**config.mk**
```make
export PLATFORM = ihp-sg13g2
export DESIGN_NAME = window_pattern_gen
export DESIGN_NICKNAME = d
export VERILOG_FILES = /design/src/rtl/window_pattern_gen.sv
export SDC_FILE = /design/constraint.sdc
export NUM_CORES = 1
export LEC_CHECK = 0
export BUFFER_PORTS_ARGS = -buffer_cell sg13g2_buf_2
export CAP_MARGIN = 20
export CORE_MARGIN = 35
export CORE_UTILIZATION = 45
export DETAILED_ROUTE_END_ITERATION = 6
export PLACE_DENSITY = 0.67
export SLEW_MARGIN = 20
export SYNTH_ARGS = -nofsm -noshare
export SYNTH_HDL_FRONTEND = slang
export SYNTH_SLANG_ARGS = --single-unit
export TNS_END_PERCENT = 20
```
**constraint.sdc**
```tcl
create_clock -name pclk -period 2.09 [get_ports pclk]
set_input_delay 0.627 -clock pclk [delete_from_list [all_inputs] [get_ports pclk]]
set_output_delay 0.627 -clock pclk [all_outputs]
set_load 0.005 [all_outputs]
```
**src/rtl/window_pattern_gen.sv**
```systemverilog
// Video test-pattern source: raster timing, a programmable sub-window with four
// selectable patterns, measurement of the emitted window size, and a delayed sync copy.
module window_pattern_gen #(
    parameter int DSIZE    = 24,
    parameter int CW       = 12,
    parameter int H_SYNC   = 44,
    parameter int H_BP     = 148,
    parameter int H_ACT    = 1920,
    parameter int H_TOTAL  = 2200,
    parameter int V_SYNC   = 5,
    parameter int V_BP     = 36,
    parameter int V_ACT    = 1080,
    parameter int V_TOTAL  = 1125,
    parameter int SYNC_LAT = 3
) (
    input  logic             pclk,
    input  logic             prst,
    input  logic             enable,
    input  logic [1:0]       mode,
    input  logic [CW-1:0]    top,
    input  logic [CW-1:0]    left,
    input  logic [CW-1:0]    width,
    input  logic [CW-1:0]    height,
    output logic             vsync,
    output logic             hsync,
    output logic             de,
    output logic [DSIZE-1:0] data,
    output logic             frame_de,
    output logic             sync_vs,
    output logic             sync_hs,
    output logic             sync_de,
    output logic [15:0]      hactive,
    output logic [15:0]      vactive,
    output logic             frame_done
);
    localparam int CH = DSIZE / 3;
    // Wide enough that left+width and top+height never wrap.
    localparam int AW = (CW + 1 > 16) ? CW + 1 : 16;

    localparam logic [AW-1:0] L_HS    = AW'(H_SYNC);
    localparam logic [AW-1:0] L_HOFF  = AW'(H_SYNC + H_BP);
    localparam logic [AW-1:0] L_HEND  = AW'(H_SYNC + H_BP + H_ACT);
    localparam logic [AW-1:0] L_HLAST = AW'(H_TOTAL - 1);
    localparam logic [AW-1:0] L_VS    = AW'(V_SYNC);
    localparam logic [AW-1:0] L_VOFF  = AW'(V_SYNC + V_BP);
    localparam logic [AW-1:0] L_VEND  = AW'(V_SYNC + V_BP + V_ACT);
    localparam logic [AW-1:0] L_VLAST = AW'(V_TOTAL - 1);

    logic [AW-1:0]    r_hcnt, r_vcnt;
    logic [1:0]       r_mode;
    logic [CW-1:0]    r_top, r_left, r_width, r_height;
    logic [CW-1:0]    r_bar_pos;
    logic [2:0]       r_bar_idx;
    logic [15:0]      r_run, r_lines;
    logic             r_vs_q;

    logic             w_origin, w_hact, w_vact, w_win;
    logic [AW-1:0]    w_x, w_y, w_wx, w_wy;
    logic [CW-1:0]    w_bar_len;
    logic [CH-1:0]    w_ch;
    logic             w_chk;
    logic [DSIZE-1:0] w_pix;
    logic             w_de_fall, w_vs_rise;
    logic [15:0]      w_lines_next;

    assign w_origin = (r_hcnt == '0) && (r_vcnt == '0);

    always_ff @(posedge pclk) begin
        if (prst || !enable) begin
            r_hcnt <= '0;
            r_vcnt <= '0;
        end else if (r_hcnt == L_HLAST) begin
            r_hcnt <= '0;
            r_vcnt <= (r_vcnt == L_VLAST) ? '0 : r_vcnt + AW'(1);
        end else begin
            r_hcnt <= r_hcnt + AW'(1);
        end
    end

    // Counters sit at the origin while disabled, so the first enabled cycle also latches.
    always_ff @(posedge pclk) begin
        if (prst) begin
            r_mode   <= '0;
            r_top    <= '0;
            r_left   <= '0;
            r_width  <= '0;
            r_height <= '0;
        end else if (w_origin) begin
            r_mode   <= mode;
            r_top    <= top;
            r_left   <= left;
            r_width  <= width;
            r_height <= height;
        end
    end

    assign w_hact = (r_hcnt >= L_HOFF) && (r_hcnt < L_HEND);
    assign w_vact = (r_vcnt >= L_VOFF) && (r_vcnt < L_VEND);
    assign w_x    = r_hcnt - L_HOFF;
    assign w_y    = r_vcnt - L_VOFF;
    assign w_win  = w_hact && w_vact
                 && (w_x >= AW'(r_left)) && (w_x < AW'(r_left) + AW'(r_width))
                 && (w_y >= AW'(r_top))  && (w_y < AW'(r_top) + AW'(r_height));
    assign w_wx   = w_x - AW'(r_left);
    assign w_wy   = w_y - AW'(r_top);
    assign w_ch   = CH'(w_wx);
    assign w_chk  = ((w_wx & AW'(16)) != '0) ^ ((w_wy & AW'(16)) != '0);
    assign w_bar_len = ((r_width >> 3) == '0) ? CW'(1) : (r_width >> 3);

    // Bar index tracked incrementally per line instead of dividing wx by bar_len.
    always_ff @(posedge pclk) begin
        if (prst || !enable || !w_win) begin
            r_bar_pos <= '0;
            r_bar_idx <= '0;
        end else if (r_bar_pos == w_bar_len - CW'(1)) begin
            r_bar_pos <= '0;
            if (r_bar_idx != 3'd7) r_bar_idx <= r_bar_idx + 3'd1;
        end else begin
            r_bar_pos <= r_bar_pos + CW'(1);
        end
    end

    always_comb begin
        w_pix = '0;
        case (r_mode)
            2'd0: w_pix = '1;
            2'd1: w_pix = {{CH{r_bar_idx[2]}}, {CH{r_bar_idx[1]}}, {CH{r_bar_idx[0]}}};
            2'd2: w_pix = {3{w_ch}};
            default: w_pix = w_chk ? '1 : '0;
        endcase
    end

    always_ff @(posedge pclk) begin
        if (prst || !enable) begin
            vsync      <= 1'b0;
            hsync      <= 1'b0;
            frame_de   <= 1'b0;
            de         <= 1'b0;
            data       <= '0;
            frame_done <= 1'b0;
        end else begin
            vsync      <= r_vcnt < L_VS;
            hsync      <= r_hcnt < L_HS;
            frame_de   <= w_hact && w_vact;
            de         <= w_win;
            data       <= w_win ? w_pix : '0;
            frame_done <= (r_hcnt == L_HLAST) && (r_vcnt == L_VLAST);
        end
    end

    assign w_de_fall    = !de && (r_run != '0);
    assign w_vs_rise    = vsync && !r_vs_q;
    assign w_lines_next = r_lines + 16'(w_de_fall);

    always_ff @(posedge pclk) begin
        if (prst) begin
            r_run   <= '0;
            r_lines <= '0;
            r_vs_q  <= 1'b0;
            hactive <= '0;
            vactive <= '0;
        end else if (!enable) begin
            r_run   <= '0;
            r_lines <= '0;
            r_vs_q  <= 1'b0;
        end else begin
            r_vs_q <= vsync;
            if (de) begin
                r_run <= r_run + 16'd1;
            end else if (r_run != '0) begin
                hactive <= r_run;
                r_run   <= '0;
            end
            // A line ending on the vsync edge is still counted in the closing frame.
            if (w_vs_rise) begin
                vactive <= w_lines_next;
                r_lines <= '0;
            end else begin
                r_lines <= w_lines_next;
            end
        end
    end

    generate
        if (SYNC_LAT == 0) begin : g_sync_comb
            assign sync_vs = vsync;
            assign sync_hs = hsync;
            assign sync_de = frame_de;
        end else begin : g_sync_dly
            logic [2:0] r_sync_dly [SYNC_LAT];
            always_ff @(posedge pclk) begin
                if (prst || !enable) begin
                    for (int i = 0; i < SYNC_LAT; i++) r_sync_dly[i] <= '0;
                end else begin
                    r_sync_dly[0] <= {vsync, hsync, frame_de};
                    for (int i = 1; i < SYNC_LAT; i++) r_sync_dly[i] <= r_sync_dly[i-1];
                end
            end
            assign {sync_vs, sync_hs, sync_de} = r_sync_dly[SYNC_LAT-1];
        end
    endgenerate
endmodule

```
==> Word level (Yosys, flattened, before mapping) <==
Memories as Yosys holds them, arrays and structs flattened.
Cells that the tools add are included.
Widths: inputs -> output; s select.
{ "totals": {"rom_bits": 0, "out_inout_bits": 64, "inputBits": 53, "register_bits": 191, "word_cells": 100, "n_memories": 1, "latchBits": 0, "ramBits": 9} }
{ "op_classes": {"addsub": 13, "n_eq_ne": 6, "n_mul": 0, "n_reduce_logical": 31, "magnitude_cmp": 10, "bitwise_logic": 7, "shift": 0, "n_div": 0, "muxes": 12} }
{ "memory_table": {"columns": ["name", "depth", "word_bits", "rd", "rd_ports_with_merged_regs", "write_ports", "line_no", "rtl"], "rows": [
  ["g_sync_dly.r_sync_dly", 3, 3, 3, 0, 3, "190", "logic [2:0] r_sync_dly [SYNC_LAT];"]
]} }
{ "ops": {"columns": ["op", "n"], "rows": [
  ["$pmux 24 s3", 1],
  ["$add 16x1->16 const B", 3],
  ["$mux 16", 3],
  ["$ge 16x12->1", 2],
  ["$logic_not 16->1", 2],
  ["$lt 16x13->1", 2],
  ["$add 12x12->13", 2],
  ["$mux 24", 1],
  ["$add 16x1->16", 1],
  ["$eq 16x11->1 const B", 1],
  ["$eq 16x12->1 const B", 1],
  ["$ge 16x6->1 const B", 1],
  ["$ge 16x8->1 const B", 1],
  ["$lt 16x11->1 const B", 1],
  ["$lt 16x12->1 const B", 1],
  ["$lt 16x3->1 const B", 1],
  ["$lt 16x6->1 const B", 1],
  ["$reduce_bool 16->1", 1],
  ["$sub 16x6->16 const B", 1],
  ["$sub 16x8->16 const B", 1],
  ["$add 12x1->12 const B", 1],
  ["$eq 12x12->1", 1],
  ["$logic_not 12->1", 1],
  ["$logic_and 1x1->1", 11],
  ["other kinds (21)", 37]
]} }

==> Longest topological paths before layout <==
Gate-level depths: netlist of run 1.
{ "logic_depth": {"ltp_word": 10, "mapped_depth": 18, "mapped_depth_nobuf": 13} }

==> Worst setup path after synthesis of run 1 <==
OpenSTA, ideal clock, no wires.
{ "synth_timing": {"path_kind": "register to register", "start": "register r_left[1]", "end": "register r_bar_pos[1]", "period_less_slack_ns": 2.200, "slack_ns": -0.110, "t_arrival_ns": 2.061, "setup_ns": 0.139, "path_stages_with_launch": 18, "cell_sequence": "dfrbpq_1 buf_8 or2_1 a221oi_1 or2_1 xnor2_1 a221oi_1 nor3_1 a221oi_1 buf_2 nand3_1 a21oi_2 a221oi_1 nor4_2 o21ai_1 buf_4 buf_16 nor4_2"} }
{ "synth_between": {"elab_chain_cells": 8, "elab_cells_between_ends": 10, "cone_classes": "1 x add/sub; 2 x order compare; 7 x reduce/logical"} }
{ "synth_lines": {"columns": ["item", "line_no", "rtl"], "rows": [
  ["start: declaration", "51", "logic [CW-1:0] r_top, r_left, r_width, r_height;"],
  ["start signal: assignment", "91", "r_left <= left;"],
  ["$add 12x12->13 or $ge 16x12->1 (tied branches)", "102", "&& (w_x >= AW'(r_left)) && (w_x < AW'(r_left) + AW'(r_width))"],
  ["$lt 16x13->1 or $logic_and 1x1->1 (tied branches)", "102", null],
  ["$logic_and 1x1->1 (*)", "102", null],
  ["$logic_and 1x1->1 (*) (2 in series)", "103", "&& (w_y >= AW'(r_top)) && (w_y < AW'(r_top) + AW'(r_height));"],
  ["$logic_not 1->1 (*)", "112", "if (prst || !enable || !w_win) begin"],
  ["$logic_or 1x1->1 (*)", "112", null],
  ["$reduce_or 2->1 (no source line) (*)", null, null],
  ["end signal: assignment", "119", "r_bar_pos <= r_bar_pos + CW'(1);"],
  ["end: declaration", "52", "logic [CW-1:0] r_bar_pos;"]
]} }
Every way passes the cells marked *; elsewhere a longest branch is shown, timed or not.
A chain may end at the register's enable or synchronous reset.

==> Worst setup path after layout of run 1 <==
{ "layout_timing": {"start": "register r_vcnt[0]", "end": "register data[11]"} }
{ "layout_between": {"elab_chain_cells": 9, "elab_cells_between_ends": 17, "cone_classes": "2 x add/sub; 4 x order compare; 2 x mux; 2 x bitwise; 7 x reduce/logical"} }
{ "layout_lines": {"columns": ["item", "line_no", "rtl"], "rows": [
  ["start: declaration", "49", "logic [AW-1:0] r_hcnt, r_vcnt;"],
  ["start signal: assignment", "74", "r_vcnt <= (r_vcnt == L_VLAST) ? '0 : r_vcnt + AW'(1);"],
  ["parallel branches: the longest is 9 deep, another holds $sub 16x6->16", null, null],
  ["end signal: assignment", "146", "data <= w_win ? w_pix : '0;"],
  ["end: declaration", "27", "output logic [DSIZE-1:0] data,"]
]} }
Several ways; the timed one is not identified.

==> results by group, run 1 <==
Outcome
  – Outcome: complete, but fails checks
  – Failing checks: fanout limit, setup timing

Yosys
  – Gate Count Post-Synth: 1479
  – Area leader, netlist: dfrbpq_1
  – Synth area leaders: dfrbpq_1 (45%), nand2_1 (7.4%), xnor2_1 (6.2%)
  – Compound-Gate Fraction of Synth Area: 0.115
  – Average cell area after synthesis: 14.7 µm²
  – Yosys top cell area share: 0.448
  – Yosys warning count: 2
  – Mux share of post-synthesis cell area: 0.00508
  – Largest family of logic cells by synthesized area: simple AND/OR/NAND/NOR gates
  – Synth unique cells: 37
  – Mapped cell area: 21800 µm²
  – Post-synthesis sequential area ratio: 0.448
  – Seq cells post-synth: 199
  – Dominant synthesized flop cell: dfrbpq_1
  – Simple-Gate Fraction of Synth Area: 0.280
  – Xor-xnor portion of the synthesized cell area: 0.0913

Global routing
  – Global Route Usage Sum: 0.0686
  – Global-route wire length before repair: 69800 µm
  – Largest net degree at the start of global routing: 17
  – Initial antenna violation count: 0
  – GRT Residual Overflow: 0
  – Number of global-route vias before repair: 11000

Min path
  – Hold Path Stages: 1
  – Worst hold start: g_sync_dly.r_sync_dly[0][1]$_SDFF_PP0_
  – HP Class: reg -> reg
  – Hold EP: g_sync_dly.r_sync_dly[0][4]$_SDFF_PP0_

Floorplanning
  – Core ar.: 47400 µm²
  – # Taps: 0
  – Top Ports: 117
  – Die H: 290 µm
  – Rows: 57
  – Die area: 84100 µm²
  – Initial Util: 0.460
  – Die Span X: 290 µm

Timing
  – Slew @ Worst Pin: 302 ps
  – Endpoints failing setup: 40
  – Slew Limit Fails: 0
  – Final worst slack: -354 ps
  – Rel. slew slack: 0.879
  – RSZ-0062 raised after global routing: true
  – Fmax: 0.409 GHz
  – Tmin final: 2440 ps
  – Hold Violations, Final: 0
  – Max-fanout violation count: 1
  – Clock skew: 27.0 ps
  – Fin crit share: 1.17

Clock network
  – CTS tree: built
  – Clk buf depth: 3
  – Worst-Skew Late Latency: 390 ps
  – CTS HTree Levels: 5
  – Clk sinks: 199
  – Hold buffer count at CTS: 0
  – Clock-pin slew on the worst setup and hold paths: 30 ps
  – CTS buffer count: 49
  – Root Buffer: buf_8

Critical path
  – Kind of start point of the critical path: register
  – WP data arrival: 2690 ps
  – Worst R2R Start: r_vcnt[0]$_SDFFE_PP0P_
  – RR Endpoint: data[11]$_SDFF_PP0_
  – Crit Path Category: reg -> reg
  – Max FO, Critical Path: 8
  – Endpoint class of the critical path: register
  – Required @ worst endpoint: 2340 ps
  – Worst R2R Path Depth: 19
  – Worst R2R Setup Slack: -350 ps

Routing
  – Starting DRT DRC Count: 326
  – Number of nets still failing antenna checks after routing: 0
  – Routed vias: 10900
  – Avg WL per Cell: 22.2 µm
  – Routed vias/inst: 5.42
  – Drt first pass iters: 4
  – Wirelength, routed: 44500 µm
  – DRC viols: 0

Final layout
  – Filler cell count: 2666
  – Multi-input gate area: 10900 µm²
  – Nets@finish: 2058
  – Most frequent cells in the layout: buf_1 (240), nand2_1 (222), tiehi (199)
  – Area Overhead vs Synth: 25.5%
  – Ant diodes: 0
  – Layout cell share with drive strength beyond 1: 0.133
  – Commonest non-fill, non-tap cell in the layout: buf_1
  – Register area: 9760 µm²
  – Utilization after layout: 0.577

Power
  – Leakage: 1380 nW
  – Max IR drop VDD: 8.73 mV
  – Pwr Density: 349 nW/µm²

Placed design
  – Setup WS pre-CTS: -416 ps
  – DP HPWL: 35800 µm
  – GPL Wtd Cong: 0.501
  – Port bufs: 116

Flow run
  – Max_cap viols: 0
==> final cells by class <==
type,instances,area share
Timing Repair Buffer,401,0.125
Clock buffer,49,0.0550
Inverter,42,0.00837
Clock inverter,7,0.00139
Multi-Input combinational cell,1113,0.400
Sequential cell,199,0.357
Tie cell,199,0.0528
==> stage by stage <==
stage	total power, W	instance area [µm²]	hold slack (ps)	std cells	TNS (ps)
final	0.00954	27300	251	2010	-12850
after global routing	0.00988	27300	254	2010	-19170
after CTS	0.00960	27200	246	2008	-10450
after detailed placement	0.00607	25400	248	1947	-15030
after global placement	0.00605	25400	247	1946	-11250
after floorplan	0.00583	23200	244	1677	-1210
==> worst max-delay path by stage <==
stage                              end  cells after the start  slack [ps]              startpoint
2_1_floorplan  r_bar_pos[1]$_SDFF_PP0_                     17         -60  r_left[1]$_SDFFE_PP0P_
3_3_place_gp       data[18]$_SDFF_PP0_                     18        -320  r_vcnt[1]$_SDFFE_PP0P_
3_5_place_dp   r_bar_pos[3]$_SDFF_PP0_                     17        -420   r_top[1]$_SDFFE_PP0P_
4_1_cts        r_bar_pos[5]$_SDFF_PP0_                     16        -290  r_vcnt[0]$_SDFFE_PP0P_
5_1_grt        r_bar_pos[5]$_SDFF_PP0_                     17        -520  r_vcnt[2]$_SDFFE_PP0P_
6_report           data[11]$_SDFF_PP0_                     19        -350  r_vcnt[0]$_SDFFE_PP0P_
==> kinds of logic after synthesis <==
logic type,Yosys count
multiplexers,5
buffers and inverters,166
AO/OA/AOI/OAI,254
XOR/XNOR,137
AND/OR/NAND/NOR,717
flip-flops,199
other,1
==> synth_stat cells (17+ instances only) <==
master,count
buf_2,17
nand3_1,41
dfrbpq_1,199
inv_1,42
xnor2_1,93
xor2_1,44
nor2b_1,38
a21oi_1,133
nand2b_1,21
and2_1,57
o21ai_1,64
or2_1,19
a22oi_1,20
nand4_1,20
nand2_1,222
nor2_1,181
nor3_1,63
buf_1,96
a221oi_1,20
==> layer usage <==
layer   vias up  GRT usage  routed length [µm]
Metal5        -          0                   0
Metal4        0          0                 799
Metal3      172      0.114               20000
Metal2     4793      0.165               23700
Metal1     5925          -                   -
==> report_power, final <==
| part | internal (W) | switching, W |
|---|---|---|
| Sequential | 0.00524 | 0.0000570 |
| Combinational | 0.000318 | 0.000437 |
| Clock | 0.00228 | 0.00120 |
==> worst max-delay path, cell delays in order (launching register included) <==
cell      delay (ps)
dfrbpq_2         210
nor2b_1          110
a221oi_1         110
o21ai_1          190
buf_1            130
a221oi_1          90
buf_2            110
o21ai_1          100
o21ai_1           90
buf_1             90
nor3_2           110
nor3_2            60
a221oi_1         160
o21ai_1          110
a221oi_1         180
o21ai_1          100
buf_4            120
buf_8             90
buf_2             80
nor3_1            90
==> timing repair <==
action / 4_1_cts / 5_1_grt
pin swaps: 29 / 13
setup buffers: 5 / 2
gates resized for setup: 34 / 14
endpoints found under the setup margin: 41 / 52
==> registers in the layout, summed over array words and instances, names as in the netlist <==
name                   cells
data                      24
de                         1
frame_de                   1
frame_done                 1
g_sync_dly.r_sync_dly      9
hactive                   16
hsync                      1
r_bar_idx                  3
r_bar_pos                 12
r_hcnt                    16
r_height                  12
r_left                    12
r_lines                   16
r_mode                     2
r_run                     16
r_top                     12
r_vcnt                    16
r_width                   12
vactive                   16
vsync                      1
(Power assumes the default switching activity.)
==> inputs of run 2 (changes only) <==
==> constraint.sdc (replaced) <==
create_clock -name pclk -period 2.09 [get_ports pclk]
set_input_delay 0.209 -clock pclk [delete_from_list [all_inputs] [get_ports pclk]]
set_output_delay 0.209 -clock pclk [all_outputs]
set_load 0.005 [all_outputs]
==> run 2 against run 1 <==
- the flow still finishes with violations (fanout limit, setup timing)
- critical endpoint is now r_bar_pos[7]$_SDFF_PP0_
- first-iteration DRC count up 50%
- design area is 3.0% higher
- die area unchanged
- highest routed layer is now Metal5
- total power grew 0.52%
==> results by group, run 2 (synthesized netlist as in run 1, its figures left out) <==
Global routing
  – Metal3 Usage GRT: 0.117
  – Global-route wire length before repair: 71800 µm
  – Number of global-route vias before repair: 11400
  – Grt Metal4 use: 0
  – GRT Residual Overflow: 0
  – Initial antenna violation count: 0
  – Largest net degree at the start of global routing: 17
  – Global Route Usage Sum: 0.0702
  – GRT Metal2 Usage: 0.168
  – Gr busiest metal: Metal2

Timing
  – Endpoints failing setup: 40
  – Fmax: 0.403 GHz
  – Hold Violations, Final: 0
  – Final worst slack: -389 ps
  – Slew @ Worst Pin: 334 ps
  – Setup tns final: -14340 ps
  – Slew Limit Fails: 0
  – Rel. slew slack: 0.867
  – Fin crit share: 1.19
  – RSZ-0062 raised after global routing: true
  – Max-fanout violation count: 1
  – Clock skew: 13.8 ps
  – Tmin final: 2480 ps

Final layout
  – Post-route cell area: 28100 µm²
  – Register area: 9760 µm²
  – Area Overhead vs Synth: 29.2%
  – Layout cell share with drive strength beyond 1: 0.140
  – Multi-input gate area: 11000 µm²
  – Ant diodes: 0
  – Filler cell count: 2562
  – Commonest non-fill, non-tap cell in the layout: buf_1
  – Nets@finish: 2086
  – Most frequent cells in the layout: buf_1 (232), nand2_1 (220), tiehi (199)
  – Largest register FFs: 24
  – Top reg by flops: data

Routing
  – Number of nets still failing antenna checks after routing: 0
  – Routed vias: 11000
  – Avg WL per Cell: 22.4 µm
  – Starting DRT DRC Count: 488
  – Drt first pass iters: 4
  – Routed vias/inst: 5.41
  – Metal4 Routed Length: 1060 µm
  – DRC viols: 0
  – DR WL Metal3: 20400 µm
  – Wl on Metal2: 24100 µm
  – Wirelength, routed: 45600 µm

Outcome
  – Outcome: complete, but fails checks
  – Failing checks: fanout limit, setup timing

Flow run
  – Max_cap viols: 0

Critical path
  – Required @ worst endpoint: 2320 ps
  – Worst Path Buf+Inv: 3
  – Crit-path cells: or3_1 -> a21oi_2 -> xnor2_1 -> and2_1 -> a221oi_1 -> buf_2 -> o21ai_1 -> o21ai_1 -> a22oi_1 -> a221oi_1 -> o21ai_1 -> a221oi_1 -> o21ai_1 -> buf_4 -> buf_16 -> nor4_2
  – Crit-path slowest cell: dfrbpq_2
  – Endpoint class of the critical path: register
  – WP data arrival: 2710 ps
  – Max FO, Critical Path: 7
  – Kind of start point of the critical path: register
  – Crit Path Category: reg -> reg
  – Most frequent cell on the critical path: o21ai_1
  – Critical path's top delay family: compound AO/OA/AOI/OAI gates
  – Worst R2R Setup Slack: -390 ps
  – Crit-path max cell delay: 220 ps

Floorplanning
  – Rows: 57
  – Initial Util: 0.460
  – # Taps: 0
  – Top Ports: 117
  – Die Span X: 290 µm
  – Die area: 84100 µm²
  – Core ar.: 47400 µm²
  – Die H: 290 µm

Clock network
  – CTS tree: built
  – Root Buffer: buf_8
  – Clk buf depth: 3
  – Clock-pin slew on the worst setup and hold paths: 30 ps
  – CTS HTree Levels: 5
  – CTS buffer count: 49
  – Clk sinks: 199
  – Worst-Skew Late Latency: 380 ps

Power
  – Max IR drop VDD: 6.86 mV
  – Pwr Density: 341 nW/µm²
  – Leakage: 1350 nW

Min path
  – HP Class: in -> reg

Placed design
  – GPL Wtd Cong: 0.508
  – Setup WS pre-CTS: -378 ps
  – Port bufs: 116
  – Placed Area: 25400 µm²
  – DP HPWL: 36000 µm
==> run 2: cell type report <==
type | instances | share of cell area
repair buffers | 429 | 0.147
flip-flops and latches | 199 | 0.347
inverters | 42 | 0.00812
tie cells | 199 | 0.0513
multi-input cells | 1113 | 0.391
clock inverters | 7 | 0.00135
clock buffers | 49 | 0.0535
==> run 2: where the power goes <==
part           switching, W  internal, W
registers         0.0000576      0.00524
clock network       0.00121      0.00228
logic              0.000447     0.000355
==> run 2: what timing repair did <==
action | 4_1_cts | 5_1_grt
setup endpoints to repair | 42 | 66
pin swaps | 26 | 42
gates resized for setup | 44 | 35
hold buffers | 32 | 0
setup buffers | 7 | 7
hold endpoints to repair | 32 | 0
==> run 2: tightest hold or removal path, cell delays in order <==
cell	delay (ps)
buf_2	60
nand2_1	30
a21oi_1	50
==> run 2: final timing paths <==
path,from,endpoint,cells past startpoint
setup reg to reg,r_vcnt[0]$_SDFFE_PP0P_,r_bar_pos[7]$_SDFF_PP0_,16
setup / recovery,r_vcnt[0]$_SDFFE_PP0P_,r_bar_pos[7]$_SDFF_PP0_,16
hold / removal,height[3],r_height[3]$_SDFFE_PP0P_,3
hold reg to reg,g_sync_dly.r_sync_dly[0][5]$_SDFF_PP0_,g_sync_dly.r_sync_dly[0][8]$_SDFF_PP0_,1
==> run 2: layer usage <==
metal,up-vias,part of all wire
Metal2,4836,0.53
Metal5,-,0.00026
Metal1,5975,-
Metal3,219,0.45
Metal4,2,0.023
==> run 2: through the flow <==
| step | std cells | total power (W) | hold slack (ps) | util |
|---|---|---|---|---|
| 2_1_floorplan | 1677 | 0.00583 | 244 | - |
| 6_report | 2038 | 0.00959 | 15.2 | 0.594 |
| 4_1_cts | 2032 | 0.00964 | 0.315 | 0.588 |
| 3_3_place_gp | 1937 | 0.00605 | 248 | 0.536 |
| 5_1_grt | 2038 | 0.00993 | 7.08 | 0.594 |
| 3_5_place_dp | 1937 | 0.00607 | 250 | 0.536 |
==> inputs of run 3 (changes only) <==
--- a/config.mk
+++ b/config.mk
@@ -15,4 +15,4 @@
 export SYNTH_ARGS = -nofsm -noshare
 export SYNTH_HDL_FRONTEND = slang
 export SYNTH_SLANG_ARGS = --single-unit
-export TNS_END_PERCENT = 20
+export TNS_END_PERCENT = 30
==> run 3 against run 2 <==
- the flow still finishes with violations (fanout limit, setup timing)
- combinational power increased by 0.5%
- count of clock-buffer cells in the layout is the same
- global-route usage is 0.17 points lower
- routed wire length down 0.94%
- total power fell by 0.10%
- die area stayed put
- sequential power about the same
- via count down 0.38%
- clock power is essentially flat
- design area decreased by 0.31%
- first-iteration DRC count is 8.6% lower
==> results by group, run 3 (synthesized netlist as in run 1, its figures left out) <==
Timing
  – Fin crit share: 1.21
  – Final worst slack: -430 ps
  – Slew Limit Fails: 0
  – Clock skew: 19.5 ps
  – RSZ-0062 raised after global routing: true
  – Rel. slew slack: 0.872
  – Tmin final: 2520 ps
  – Endpoints failing setup: 40
  – Hold slack: 27.8 ps
  – Fmax: 0.397 GHz
  – Setup tns final: -16090 ps
  – Slew @ Worst Pin: 321 ps
  – Hold Violations, Final: 0
  – Max-fanout violation count: 1

Global routing
  – Number of global-route vias before repair: 11000
  – Initial antenna violation count: 0
  – GRT Residual Overflow: 0
  – Largest net degree at the start of global routing: 17
  – Global-route wire length before repair: 70300 µm
  – Global Route Usage Sum: 0.0684

Flow run
  – Max_cap viols: 0

Routing
  – Starting DRT DRC Count: 446
  – DRC viols: 0
  – Drt first pass iters: 4
  – Number of nets still failing antenna checks after routing: 0
  – Routed vias/inst: 5.41
  – Routed vias: 11000
  – Wirelength, routed: 45100 µm
  – Avg WL per Cell: 22.2 µm

Clock network
  – CTS buffer count: 49
  – Worst-Skew Late Latency: 380 ps
  – Clk buf depth: 3
  – CTS HTree Levels: 5
  – Root Buffer: buf_8
  – Clock-pin slew on the worst setup and hold paths: 30 ps
  – Clk sinks: 199
  – CTS tree: built

Critical path
  – Max FO, Critical Path: 7
  – Worst R2R Setup Slack: -430 ps
  – Worst R2R Path Depth: 18
  – Crit-path cells: nand2b_1 -> a221oi_1 -> o21ai_1 -> buf_2 -> a22oi_1 -> a221oi_1 -> buf_2 -> o21ai_1 -> a21oi_1 -> a22oi_1 -> a221oi_1 -> o21ai_1 -> a221oi_1 -> o21ai_1 -> buf_4 -> buf_16 -> buf_16 -> nor3_2
  – RR Endpoint: data[9]$_SDFF_PP0_
  – Required @ worst endpoint: 2340 ps
  – Crit-path max cell delay: 260 ps
  – Endpoint class of the critical path: register
  – WP data arrival: 2770 ps
  – Worst R2R Start: r_vcnt[1]$_SDFFE_PP0P_
  – Crit Path Category: reg -> reg
  – Kind of start point of the critical path: register
  – Crit-path slowest cell: a221oi_1

Final layout
  – Most frequent cells in the layout: nand2_1 (220), buf_1 (220), tiehi (199)
  – Area Overhead vs Synth: 28.8%
  – Ant diodes: 0
  – Nets@finish: 2081
  – Top reg by flops: data
  – Largest register FFs: 24
  – Utilization after layout: 0.592
  – Layout cell share with drive strength beyond 1: 0.141

Floorplanning
  – # Taps: 0
  – Initial Util: 0.460
  – Core ar.: 47400 µm²
  – Die H: 290 µm
  – Top Ports: 117
  – Rows: 57
  – Die area: 84100 µm²
  – Die Span X: 290 µm

Power
  – Pwr Total: 0.00958 W
  – Max IR drop VDD: 8.66 mV
  – Pwr Density: 342 nW/µm²
  – Leakage: 1370 nW

Placed design
  – DP HPWL: 35500 µm
  – Port bufs: 116
  – GPL Wtd Cong: 0.502

Min path
  – Hold EP: r_height[5]$_SDFFE_PP0P_
  – HP Class: in -> reg
  – Worst hold start: height[5]
  – Hold Path Stages: 3

Outcome
  – Failing checks: fanout limit, setup timing
  – Outcome: complete, but fails checks
-- run 3: layout make-up --
class,instances,area [µm²]
clock buffer,49,1500
fill,2554,19300
sequential,199,9760
tie,199,1440
inverter,42,229
multi-input combinational,1113,11000
clock inverter,7,38.1
timing repair buffer,424,4100
-- run 3: per-layer routing --
metal | GRT usage | wire (µm) | part of all wire
Metal2 | 0.168 | 23900 | 0.53
Metal4 | 0.000649 | 1340 | 0.030
Metal5 | 0 | 12 | 0.00027
Metal3 | 0.111 | 19900 | 0.44
-- run 3: power by group --
group,switching (W),total (W),internal [W]
registers,0.0000602,0.00530,0.00524
clock network,0.00119,0.00347,0.00228
logic,0.000446,0.000807,0.000361
total,0.00170,0.00958,0.00788
-- run 3: how the worst max path moves through the flow --
stage,startpoint,endpoint,slack (ps),cells after the start
floorplan,r_left[1]$_SDFFE_PP0P_,r_bar_pos[1]$_SDFF_PP0_,-60,17
global placement,r_vcnt[2]$_SDFFE_PP0P_,r_bar_pos[8]$_SDFF_PP0_,-390,15
detailed placement,r_vcnt[2]$_SDFFE_PP0P_,r_bar_pos[8]$_SDFF_PP0_,-510,16
CTS,r_vcnt[2]$_SDFFE_PP0P_,r_bar_pos[8]$_SDFF_PP0_,-360,17
global route,r_vcnt[1]$_SDFFE_PP0P_,data[18]$_SDFF_PP0_,-570,21
finish,r_vcnt[1]$_SDFFE_PP0P_,data[9]$_SDFF_PP0_,-430,18
-- run 3: worst max-delay path: cells and delay by family (launching register included) --
kind            cells  cell delay [ps]
compound gates     11             1460
buf+inv             5              560
flops               1              220
simple gates        2              160
-- run 3: what timing repair did --
item                                    4_1_cts  5_1_grt
resized for setup                            47       27
hold buffers                                 34        0
pin swaps                                    24       35
setup buffers                                10        7
endpoints found under the hold margin        34        0
endpoints found under the setup margin       40       55
-- run 3: through the flow --
stage	std cells	instance area [µm²]	setup WS, ps
final	2033	28100	-430
after global routing	2033	28100	-567
after CTS	2026	27800	-358
after detailed placement	1926	25400	-508
after global placement	1926	25400	-387
after floorplan	1677	23200	-64.4
